### src/rtl/bus_arbiter_pkg.sv
// Shared definitions for the CPU bus arbiter: FSM state encoding and
// transceiver direction codes.
package bus_arbiter_pkg;

  typedef enum logic [1:0] {
    ST_IDLE  = 2'd0,
    ST_TURN  = 2'd1,
    ST_GRANT = 2'd2
  } state_e;

  localparam logic DIR_B2A = 1'b0;
  localparam logic DIR_A2B = 1'b1;

endpackage

### src/rtl/bus_arbiter_rr_picker.sv
// Combinational round-robin picker: first asserted candidate at or above ptr,
// wrapping around, reported as a one-hot winner plus a valid flag.
module rr_picker #(
  parameter int unsigned NUM_REQ = 4,
  parameter int unsigned PW      = (NUM_REQ > 1) ? $clog2(NUM_REQ) : 1
) (
  input  logic [NUM_REQ-1:0] cand,
  input  logic [PW-1:0]      ptr,
  output logic [NUM_REQ-1:0] win,
  output logic               valid
);

  int unsigned idx;

  always_comb begin
    win   = '0;
    valid = 1'b0;
    idx   = 0;
    for (int unsigned k = 0; k < NUM_REQ; k++) begin
      idx = (32'(ptr) + k) % NUM_REQ;
      if (!valid && cand[idx]) begin
        win[idx] = 1'b1;
        valid    = 1'b1;
      end
    end
  end

endmodule

### src/rtl/bus_arbiter.sv
// Round-robin owner of the shared 8-bit bus transceiver; drives OE_n/DIR and
// inserts an isolation gap whenever the transfer direction flips.
module bus_arbiter
  import bus_arbiter_pkg::*;
#(
  parameter int unsigned NUM_REQ  = 4,
  parameter int unsigned TURN_CYC = 1,
  parameter int unsigned MAX_HOLD = 15
) (
  input  logic               clk,
  input  logic               rst_n,
  input  logic [NUM_REQ-1:0] req,
  input  logic [NUM_REQ-1:0] dir_req,
  output logic [NUM_REQ-1:0] gnt,
  output logic               oe_n,
  output logic               dir,
  output logic               busy,
  output logic               timeout
);

  localparam int unsigned PW = (NUM_REQ > 1) ? $clog2(NUM_REQ) : 1;
  localparam int unsigned HW = $clog2(MAX_HOLD + 1);
  localparam int unsigned TW = 2;

  state_e              state_q, state_d;
  logic [PW-1:0]       w_q, w_d;
  logic [PW-1:0]       rr_ptr_q, rr_ptr_d;
  logic [HW-1:0]       hold_q, hold_d;
  logic [TW-1:0]       turn_q, turn_d;
  logic [NUM_REQ-1:0]  stale_q, stale_d;
  logic [NUM_REQ-1:0]  gnt_d;
  logic                oe_n_d, dir_d, busy_d, timeout_d;

  logic [NUM_REQ-1:0]  cand, pick_win;
  logic                pick_valid;
  logic [PW-1:0]       pick_idx;
  logic [PW-1:0]       w_next;
  logic [NUM_REQ-1:0]  w_onehot;

  assign cand = req & ~stale_q;

  rr_picker #(
    .NUM_REQ (NUM_REQ),
    .PW      (PW)
  ) u_picker (
    .cand  (cand),
    .ptr   (rr_ptr_q),
    .win   (pick_win),
    .valid (pick_valid)
  );

  always_comb begin
    pick_idx = '0;
    for (int unsigned i = 0; i < NUM_REQ; i++) begin
      if (pick_win[i]) pick_idx = PW'(i);
    end
  end

  always_comb begin
    w_onehot      = '0;
    w_onehot[w_q] = 1'b1;
    w_next        = (w_q == PW'(NUM_REQ - 1)) ? '0 : PW'(w_q + PW'(1));
  end

  always_comb begin
    state_d   = state_q;
    w_d       = w_q;
    rr_ptr_d  = rr_ptr_q;
    hold_d    = hold_q;
    turn_d    = turn_q;
    // A stale requester is forgiven as soon as it drops its request.
    stale_d   = stale_q & req;
    gnt_d     = gnt;
    oe_n_d    = oe_n;
    dir_d     = dir;
    busy_d    = busy;
    timeout_d = 1'b0;

    case (state_q)
      ST_IDLE: begin
        gnt_d  = '0;
        oe_n_d = 1'b1;
        busy_d = 1'b0;
        if (pick_valid) begin
          w_d    = pick_idx;
          busy_d = 1'b1;
          if (dir_req[pick_idx] == dir) begin
            state_d = ST_GRANT;
            gnt_d   = pick_win;
            oe_n_d  = 1'b0;
            hold_d  = HW'(1);
          end else begin
            // Direction flips while OE_n is still high; GRANT follows after TURN_CYC.
            state_d = ST_TURN;
            dir_d   = dir_req[pick_idx];
            turn_d  = TW'(TURN_CYC - 1);
          end
        end
      end

      ST_TURN: begin
        if (!req[w_q]) begin
          state_d = ST_IDLE;
          busy_d  = 1'b0;
        end else if (turn_q == '0) begin
          state_d = ST_GRANT;
          gnt_d   = w_onehot;
          oe_n_d  = 1'b0;
          hold_d  = HW'(1);
        end else begin
          turn_d = turn_q - TW'(1);
        end
      end

      ST_GRANT: begin
        if (!req[w_q] || hold_q >= HW'(MAX_HOLD)) begin
          state_d  = ST_IDLE;
          gnt_d    = '0;
          oe_n_d   = 1'b1;
          busy_d   = 1'b0;
          hold_d   = '0;
          rr_ptr_d = w_next;
          if (req[w_q]) begin
            timeout_d      = 1'b1;
            stale_d[w_q]   = 1'b1;
          end
        end else begin
          hold_d = hold_q + HW'(1);
        end
      end

      default: begin
        state_d = ST_IDLE;
        gnt_d   = '0;
        oe_n_d  = 1'b1;
        busy_d  = 1'b0;
      end
    endcase
  end

  always_ff @(posedge clk or negedge rst_n) begin
    if (!rst_n) begin
      state_q  <= ST_IDLE;
      w_q      <= '0;
      rr_ptr_q <= '0;
      hold_q   <= '0;
      turn_q   <= '0;
      stale_q  <= '0;
      gnt      <= '0;
      oe_n     <= 1'b1;
      dir      <= DIR_B2A;
      busy     <= 1'b0;
      timeout  <= 1'b0;
    end else begin
      state_q  <= state_d;
      w_q      <= w_d;
      rr_ptr_q <= rr_ptr_d;
      hold_q   <= hold_d;
      turn_q   <= turn_d;
      stale_q  <= stale_d;
      gnt      <= gnt_d;
      oe_n     <= oe_n_d;
      dir      <= dir_d;
      busy     <= busy_d;
      timeout  <= timeout_d;
    end
  end

endmodule

### config.mk
export PLATFORM = asap7
export DESIGN_NAME = bus_arbiter
export DESIGN_NICKNAME = d
export VERILOG_FILES = /design/src/rtl/bus_arbiter_pkg.sv /design/src/rtl/bus_arbiter_rr_picker.sv /design/src/rtl/bus_arbiter.sv
export SDC_FILE = /design/constraint.sdc
export NUM_CORES = 1
export LEC_CHECK = 0
export ABC_AREA = 1
export BUFFER_PORTS_ARGS = -buffer_cell BUFx2_ASAP7_75t_R
export CORE_ASPECT_RATIO = 1.5
export CORE_MARGIN = 1
export CORE_UTILIZATION = 60
export CORNER = BC
export DETAILED_ROUTE_END_ITERATION = 10
export PLACE_DENSITY = 0.8
export SLEW_MARGIN = 10
export SYNTH_ARGS = -nofsm -noshare
export SYNTH_HDL_FRONTEND = slang
export SYNTH_SLANG_ARGS = --single-unit
### constraint.sdc
# times in ps, capacitances in fF
create_clock -name clk -period 570 [get_ports clk]
set_input_delay 85.5 -clock clk [delete_from_list [all_inputs] [get_ports clk]]
set_output_delay 85.5 -clock clk [all_outputs]
set_load 0.5 [all_outputs]
==> reports/results.tsv, run 1 <==
stage	metric	value	unit
drt	drt_iter0_drc	34	
critical_path	critPathArrivalTime	408	ps
yosys	synth_top_cell_area_share	27.9	%
drt	vias	2194	
sta	fin_setup_tns	0	ps
drt	drt-wirelength-per-cell	1.50	µm
floorplan	core-area	53.4	µm²
worst_hold_path	hp-class	flop to flop	
critical_path	end_kind	flop	
power	power.leakage	18.1	nW
cts	clk_latency	37	ps
global_routing	overflow	0	
yosys	ys_seq_elements	24	
cts	cts_tree	built	
placed_design	port_buffers	17	
sta	finalHoldViolCount	0	
yosys	ys_warn_count	1	
yosys	avgSynthCellArea	0.123	µm²
final_layout	layout-drive-gt1-share	23.3	%
yosys	yosysUniqueCellTypes	31	
global_routing	grt_first_pass_wirelength	959	µm
sta	fmaxAchievable	2600	MHz
cts	numClockSinks	24	
sta	finalCriticalPeriod	385	ps
sta	max_slew_margin	53.7	%
floorplan	ios	18	
yosys	synth-main-ff-cell	DFFASRHQNx1	
cts	cts_hold_buf	0	
critical_path	crit_slowest_cell	DFFASRHQNx1	
global_routing	grt_max_degree	25	
run_status	status	finished clean	
yosys	synth_common_cells	INVx1 (50), NOR2x1 (34), AOI21x1 (25)	
power	power_density	18700	nW/µm²
final_layout	fin_nets	316	
cts	ctsRootBufferMaster	BUFx2	
floorplan	die_h	11.0	µm
yosys	synthAdderAreaFrac	0	%
yosys	yosys-top-cells-area	DFFASRHQNx1 (28%), NOR2x1 (9.1%), AOI21x1 (8.9%), OAI21x1 (7.5%), INVx1 (6.7%)	
critical_path	worstPathCellList	AOI21x1, OAI21x1, NAND2x2, NAND3x1, NOR3x1, INVx2, NAND2x2, NOR2x2, NAND2x1, NOR2x1, OAI21x1, NAND2x2, NOR2x2, NOR2x2, INVx3, OAI21x1	
cts	cts_resized	0	
sta	finalSetupViolCount	0	
placed_design	dp_cells	367	
floorplan	die-area	88.5	µm²
floorplan	rows	33	
sta	rsz0062_at_grt	no	
placed_design	place_congestion	0.502	
power	peakVddDrop	0.00333	V
final_layout	multiInputGateArea	20.2	µm²
yosys	synth_compound_area_share	24.7	%
yosys	postSynthCellCount	265	
yosys	synth_comb_area_leader	simple AND/OR/NAND/NOR gates	
critical_path	cp-start-kind	flop	
cts	clock_path_buffers	2	
global_routing	grt_pass1_vias	2219	
drt	post_drt_via_cell_ratio	5.91	
placed_design	dpl.hpwl	478	µm
sta	worstMarginPinSlew	148	ps
critical_path	max_stage_delay	107	ps
yosys	ys_seq_area_share	27.9	%
sta	drv_slew	0	
final_layout	area_delta_synth_final	11.7	%
yosys	yosys.cell_count.top_type	INVx1	
cts	cts_made_buffers	3	
cts	clkSlewWorstSetupHoldPaths	29	ps
yosys	async_flop_share	100	%
drt	dr.pass1.iters	4	
floorplan	start_util	61.2	%
yosys	synth-simple-area-share	36.0	%
critical_path	crit_type	flop to flop	
final_layout	seq_area	9.10	µm²
sta	fin_crit_sh	67.5	%
critical_path	crit_required	593	ps
flow_run	max_cap_violations	0	
critical_path	path_max_fanout	15	
yosys	synthXorXnorAreaFrac	1.03	%
floorplan	die_x	8.02	µm
drt	wl	555	µm
cts	postCtsSetupBuffers	0	
drt	ant_nets	0	
yosys	synth_area	32.7	µm²
final_layout	finalNonFillerCells	371	
placed_design	dpl_worst_slack	193	ps
global_routing	grtUsageTotal	8.23	%
sta	fin_ws	185	ps
drt	drcViolationCount	0	
yosys	yosys.area.top_type	DFFASRHQNx1	
final_layout	antennaDiodeCount	0	
cts	h-tree-depth	1	
final_layout	nFillCells	316	
sta	fin_worst_skew	3.54	ps
state kept, by name (all words and copies together), names as in the netlist:
| register | count |
|---|---|
| dir | 1 |
| hold_q | 4 |
| timeout | 1 |
| stale_q | 4 |
| w_q | 2 |
| turn_q | 2 |
| oe_n | 1 |
| state_q | 2 |
| gnt | 4 |
| busy | 1 |
| rr_ptr_q | 2 |
worst max-delay path, delay by kind of cell, from the launching register on:
kind            cells  cell delay (ps)
buf+inv             2               18
compound gates      4               75
flops               1              107
simple gates       10              165
final timing paths:
path / endpoint / from / slack, ps / depth (start not counted)
min: hold_q[2] / hold_q[2] / 39 / 1
max: turn_q[0] / rr_ptr_q[0] / 185 / 16
max in group asynchronous: oe_n / rst_n / 474 / 1
max reg2reg: turn_q[0] / rr_ptr_q[0] / 185 / 16
min reg2reg: hold_q[2] / hold_q[2] / 39 / 1
min in group asynchronous: stale_q[3] / rst_n / 55 / 1
layout by cell type, fill, tap and decap left out, drive strengths merged, types with 2 or more instances in the layout:
cell	n
AO21	15
INV	55
NOR2	42
BUF	21
AOI21	25
NAND2	30
DFFASRHQN	24
OAI21	21
OA21	4
OR5	2
AO32	5
AND3	4
AND2	15
NOR3	8
TIEHI	24
NAND3	4
routing by layer:
layer  up-vias  global-route usage (%)  wire (µm)
M5           0                    2.78         24
M2        1185                    15.3        174
M4          22                   0.824         27
M1         898                       -          -
M6           0                       0          0
M7           -                       0          0
M3          89                    20.4        329
through the flow:
stage	utilization [%]	hold slack [ps]	power [mW]	instance area, µm²
6_report	68.3	38.6	0.682	36.5
5_1_grt	68.3	40.2	0.711	36.5
4_1_cts	68.3	38.9	0.685	36.5
3_5_place_dp	67.6	38.4	0.651	36.1
3_3_place_gp	67.6	37.7	0.647	36.1
2_1_floorplan	-	36.9	0.608	33.7
kinds of logic after synthesis:
| logic type | count (synthesis) |
|---|---|
| other | 1 |
| flip-flops | 24 |
| XOR/XNOR | 2 |
| buffers and inverters | 59 |
| AND/OR/NAND/NOR | 106 |
| AO/OA/AOI/OAI | 73 |
layout make-up:
class                   instances  area share (%)
clock buffers                   4            1.08
inverters                      55            7.11
multi-input cells             181            55.3
flip-flops and latches         24            24.9
well taps                      66            5.28
tie cells                      24            2.88
repair buffers                 17            3.40
report_power, final:
part | switching [mW] | internal [mW] | leakage, nW
Clock | 0.0192 | 0.0151 | 0.283
Sequential | 0.0378 | 0.0906 | 2.62
Combinational | 0.335 | 0.184 | 15.2
Total | 0.392 | 0.290 | 18.1
Note: power is estimated with default switching activity, not from simulation.
==> run 2, diff against run 1 <==
- CORE_UTILIZATION: 60 -> 55
- PLACE_DENSITY: 0.8 -> 0.77
- clock period: 570 -> 340 ps (I/O delays scaled with it)
==> reports/results.tsv, run 2 (synthesized netlist as in run 1, its figures left out) <==
stage	metric	value	unit	change
sta	drv_slew	0		unchanged
floorplan	rows	34		+3.0%
global_routing	grt_max_degree	25		unchanged
cts	clock_path_buffers	2		unchanged
placed_design	dpl_cell_area	36.5	µm²	+1.2%
critical_path	path_max_fanout	5		-10
sta	worstMarginPinSlew	80.6	ps	-67.5 ps
final_layout	postLayoutCellArea	37.8	µm²	+3.8%
critical_path	crit_slowest_cell	DFFASRHQNx1		
sta	max_slew_margin	74.8	%	+21 points
critical_path	worstPathCellList	BUFx6f, XNOR2x2, OAI21x1, NAND2x2, NAND2x2, NOR2x2, NAND3x1, NAND2x2, NOR2x2, NAND2x1, AOI21x1, OAI21x1, NAND2x2, NOR2x2, BUFx3, OAI21x1, OAI21x1		
final_layout	antennaDiodeCount	0		unchanged
floorplan	ios	18		unchanged
global_routing	grtUsageTotal	7.78	%	-0.46 points
sta	finalHoldViolCount	0		unchanged
drt	wl	578	µm	+4.1%
drt	vias	2237		+2.0%
final_layout	fin_util	65.8	%	-2.5 points
final_layout	layout-drive-gt1-share	26.5	%	+3.2 points
worst_hold_path	hp-class	primary input to asynchronous set/reset pin		
critical_path	crit_required	372	ps	-221 ps
critical_path	cp-start-kind	flop		
final_layout	area_delta_synth_final	15.9	%	
final_layout	mostFrequentLayoutCell	INVx1		
placed_design	place_congestion	0.536		+6.8%
flow_run	max_cap_violations	0		unchanged
cts	numClockSinks	24		unchanged
critical_path	end_kind	flop		
critical_path	critPathArrivalTime	361	ps	-47 ps
final_layout	multiInputGateArea	20.3	µm²	+0.65%
sta	fin_worst_skew	3.19	ps	-0.358 ps
floorplan	die-area	94.8	µm²	+7.1%
critical_path	crit_type	flop to flop		
placed_design	port_buffers	17		unchanged
final_layout	fin_nets	329		+4.1%
final_layout	nFillCells	322		+1.9%
final_layout	top_regs	gnt x4, hold_q x4, stale_q x4		
floorplan	start_util	56.8	%	-4.4 points
cts	cts_made_buffers	3		unchanged
cts	clk_latency	36	ps	about the same
drt	ant_nets	0		unchanged
drt	dr.pass1.iters	2		-2
sta	finalCriticalPeriod	329	ps	-55.8 ps
drt	drt_iter0_drc	20		-41%
critical_path	cp_num_buf_inv	2		unchanged
sta	fmaxAchievable	3040	MHz	+17%
placed_design	dpl_worst_slack	11.3	ps	-181 ps
placed_design	dpl.hpwl	484	µm	+1.2%
critical_path	cp_top_family	simple AND/OR/NAND/NOR gates		
floorplan	die_x	8.29	µm	+3.3%
floorplan	core-area	57.5	µm²	+7.7%
cts	ctsRootBufferMaster	BUFx2		
global_routing	grt_first_pass_wirelength	961	µm	+0.21%
floorplan	die_h	11.4	µm	+3.6%
cts	cts_hold_buf	0		unchanged
drt	post_drt_via_cell_ratio	5.81		-1.7%
global_routing	overflow	0		unchanged
drt	drcViolationCount	0		unchanged
sta	finalSetupViolCount	0		unchanged
drt	drt-wirelength-per-cell	1.50	µm	+0.36%
cts	clkSlewWorstSetupHoldPaths	27	ps	-2 ps
global_routing	grt_pass1_vias	2153		-3.0%
sta	fin_ws	11.2	ps	-174 ps
critical_path	max_stage_delay	52	ps	-55 ps
final_layout	seq_area	9.10	µm²	unchanged
run_status	status	finished clean		
sta	fin_crit_sh	96.7	%	+29 points
final_layout	final_cell_mix	INVx1 (50), NOR2x1 (34), AOI21x1 (25), DFFASRHQNx1 (24), TIEHIx1 (24)		
cts	cts_tree	built		
cts	h-tree-depth	1		unchanged
[run 2: cell types whose count changed in the layout (fill, tap and decap cells not counted)]
cell | before | now
BUFx2 | 20 | 21
BUFx3 | 0 | 8
BUFx6f | 0 | 4
BUFx8 | 1 | 0
NAND3x1 | 2 | 1
NAND3x2 | 2 | 3
[run 2: per-stage QoR]
step                      cells  TNS [ps]  hold slack [ps]
after floorplan             288         0             25.2
after global placement      372         0             37.7
after detailed placement    372         0             38.2
after CTS                   375         0             22.2
after global routing        385     -15.7             21.7
final                       385         0             20.8
[run 2: path summary, 6_finish.rpt]
path	end	startpoint	depth (start not counted)	slack [ps]
min in group clk	stale_q[0]	req[0]	2	31
setup / recovery	turn_q[1]	rr_ptr_q[0]	17	11
hold / removal	stale_q[3]	rst_n	1	21
max in group asynchronous	oe_n	rst_n	1	277
setup reg to reg	turn_q[1]	rr_ptr_q[0]	17	11
hold reg to reg	hold_q[2]	hold_q[2]	1	38
[run 2: final cells by class]
class	instances	share of cell area, %
flip-flops and latches	24	24.0
repair buffers	30	6.86
well taps	68	5.24
multi-input cells	181	53.7
clock buffers	3	0.578
inverters	55	6.86
tie cells	24	2.77
[run 2: repair_timing]
item | in CTS | in global routing
setup buffers | 0 | 9
endpoints found under the setup margin | 0 | 3
resized for setup | 0 | 1
[run 2: routing by layer]
layer	vias up	GRT usage [%]	wire length, µm
M6	0	0	0
M4	21	0.708	26
M2	1212	15.3	190
M1	921	-	-
M3	83	18.6	342
M7	-	0	0
M5	0	2.45	18
Power of run 2 is not shown: default switching activity piles up to over one toggle a cycle in this logic, so the estimate is an artifact.
==> run 3, diff against run 2 <==
- CORE_ASPECT_RATIO: 1.5 -> unset
==> reports/results.tsv, run 3 (synthesized netlist as in run 1, its figures left out) <==
stage	metric	value	unit	change
power	pwr-share-clk	3.9	%	
worst_hold_path	hp-class	primary input to asynchronous set/reset pin		
critical_path	path_max_fanout	6		+1
power	power_density	32300	nW/µm²	
sta	fin_worst_skew	3.73	ps	+0.543 ps
sta	max_slew_margin	74.9	%	+0.077 points
final_layout	top_regs	gnt x4, hold_q x4, stale_q x4		
cts	numClockSinks	24		unchanged
critical_path	crit_required	364	ps	-8 ps
power	power.switching	0.684	mW	
floorplan	die-area	94.2	µm²	-0.67%
placed_design	port_buffers	17		unchanged
power	internal_power	0.539	mW	
cts	cts_made_buffers	3		unchanged
drt	drt_iter0_drc	31		+55%
sta	holdWs	17.8	ps	-3.01 ps
critical_path	reg2regPathDepth	17		unchanged
final_layout	fin_nets	334		+1.5%
drt	wl_m2	216	µm	+14%
sta	fmaxAchievable	3010	MHz	-0.90%
power	power.leakage	19.6	nW	
drt	drcViolationCount	0		unchanged
drt	ant_nets	0		unchanged
cts	ctsRootBufferMaster	BUFx2		
power	total_power	1.22	mW	
final_layout	layout-drive-gt1-share	27.9	%	+1.4 points
power	p_comb_share	80.6	%	
floorplan	die_h	9.71	µm	-15%
floorplan	start_util	56.3	%	-0.46 points
cts	clk_latency	38	ps	+2 ps
power	seqPwrFrac	15.5	%	
sta	finalHoldViolCount	0		unchanged
sta	finalCriticalPeriod	332	ps	+2.97 ps
global_routing	grt_max_degree	25		unchanged
final_layout	area_delta_synth_final	16.2	%	
power	swShare	55.9	%	
drt	wl	585	µm	+1.2%
sta	fin_setup_tns	0	ps	unchanged
global_routing	grtUsageTotal	7.52	%	-0.26 points
final_layout	mostFrequentLayoutCell	INVx1		
critical_path	critPathArrivalTime	356	ps	-5 ps
placed_design	place_congestion	0.537		+0.17%
cts	h-tree-depth	1		unchanged
cts	cts_tree	built		
drt	vias	2336		+4.4%
global_routing	overflow	0		unchanged
sta	finalSetupViolCount	0		unchanged
sta	drv_slew	0		unchanged
final_layout	antennaDiodeCount	0		unchanged
drt	drt-wirelength-per-cell	1.54	µm	+2.8%
drt	post_drt_via_cell_ratio	6.16		+6.1%
placed_design	dpl_worst_slack	12.7	ps	+1.38 ps
cts	clkSlewWorstSetupHoldPaths	32	ps	+5 ps
run_status	status	finished clean		
floorplan	rows	28		-18%
global_routing	grt_pass1_vias	2095		-2.7%
critical_path	end_kind	flop		
final_layout	fin_util	65.5	%	-0.35 points
flow_run	max_cap_violations	0		unchanged
sta	rsz0062_at_grt	no		
placed_design	dpl.hpwl	478	µm	-1.2%
drt	route.m3.wl	309	µm	-9.6%
floorplan	core-area	58.0	µm²	+0.81%
critical_path	crit_type	flop to flop		
final_layout	final_cell_mix	INVx1 (50), NOR2x1 (34), AOI21x1 (25), DFFASRHQNx1 (24), TIEHIx1 (24)		
drt	dr.pass1.iters	4		+2
drt	dr_wl_m4	53	µm	+100%
global_routing	grt_first_pass_wirelength	946	µm	-1.6%
sta	fin_ws	8.27	ps	-2.97 ps
floorplan	die_x	9.71	µm	+17%
critical_path	r2r_slack	8	ps	-3 ps
sta	worstMarginPinSlew	80.4	ps	-0.245 ps
cts	clock_path_buffers	2		unchanged
floorplan	ios	18		unchanged
critical_path	cp-start-kind	flop		
power	peakVddDrop	0.00616	V	
sta	fin_crit_sh	97.6	%	+0.87 points
run 3: changes by cell type in the layout (fill, tap and decap cells not counted):
cell,previous run,this run
BUFx6f,4,3
INVx3,2,3
BUFx3,8,14
run 3: critical path: stages (launching register included):
cell and delay (ps):
DFFASRHQNx1 50, BUFx6f 20, XNOR2x2 31, OAI21x1 9, NAND2x2 13, NAND2x2 22, NOR2x2 19, NAND3x1 21
NAND2x2 17, NOR2x2 12, NAND2x1 8, AOI21x1 13, OAI21x1 13, NAND2x2 13, NOR2x2 17, NOR2x2 14
INVx3 7, OAI21x1 9
run 3: metal layers:
metal,up-vias,GRT usage (%),part of all wire (%)
M1,931,-,-
M2,1269,17.2,37
M3,127,15.9,53
M4,9,2.19,9.1
M5,0,0.836,0.85
M6,0,0,0
M7,-,0,0
run 3: timing repair:
item,CTS,global route
setup endpoints to repair,0,2
hold buffers,0,0
setup buffers,0,14
resized for setup,0,1
endpoints found under the hold margin,0,0
run 3: through the flow:
stage | cells | cell area (µm²)
6_report | 379 | 38.0
3_5_place_dp | 360 | 36.1
3_3_place_gp | 360 | 36.1
5_1_grt | 379 | 38.0
4_1_cts | 364 | 36.4
2_1_floorplan | 288 | 33.7
run 3: cell type report:
cell class | count | area, µm²
multi-input cells | 181 | 20.3
fillers | 320 | 20.0
flip-flops and latches | 24 | 9.10
repair buffers | 35 | 2.97
inverters | 55 | 2.60
well taps | 56 | 1.63
tie cells | 24 | 1.05
clock buffers | 3 | 0.219
clock inverters | 1 | 0.0729
run 3: power groups by stage:
stage,Sequential (mW),Clock [mW],Combinational [mW]
after floorplan,0.184,0,0.835
after global placement,0.196,0,0.889
after detailed placement,0.197,0,0.897
after CTS,0.194,0.0477,0.900
after global routing,0.192,0.0497,1.03
final,0.190,0.0479,0.986
run 3: final timing paths:
| check | startpoint | endpoint |
|---|---|---|
| min in group clk | req[0] | stale_q[0] |
| setup / recovery | rr_ptr_q[0] | turn_q[0] |
| hold / removal | rst_n | hold_q[2] |
| setup reg to reg | rr_ptr_q[0] | turn_q[0] |
| max in group asynchronous | rst_n | oe_n |
| hold reg to reg | oe_n | oe_n |
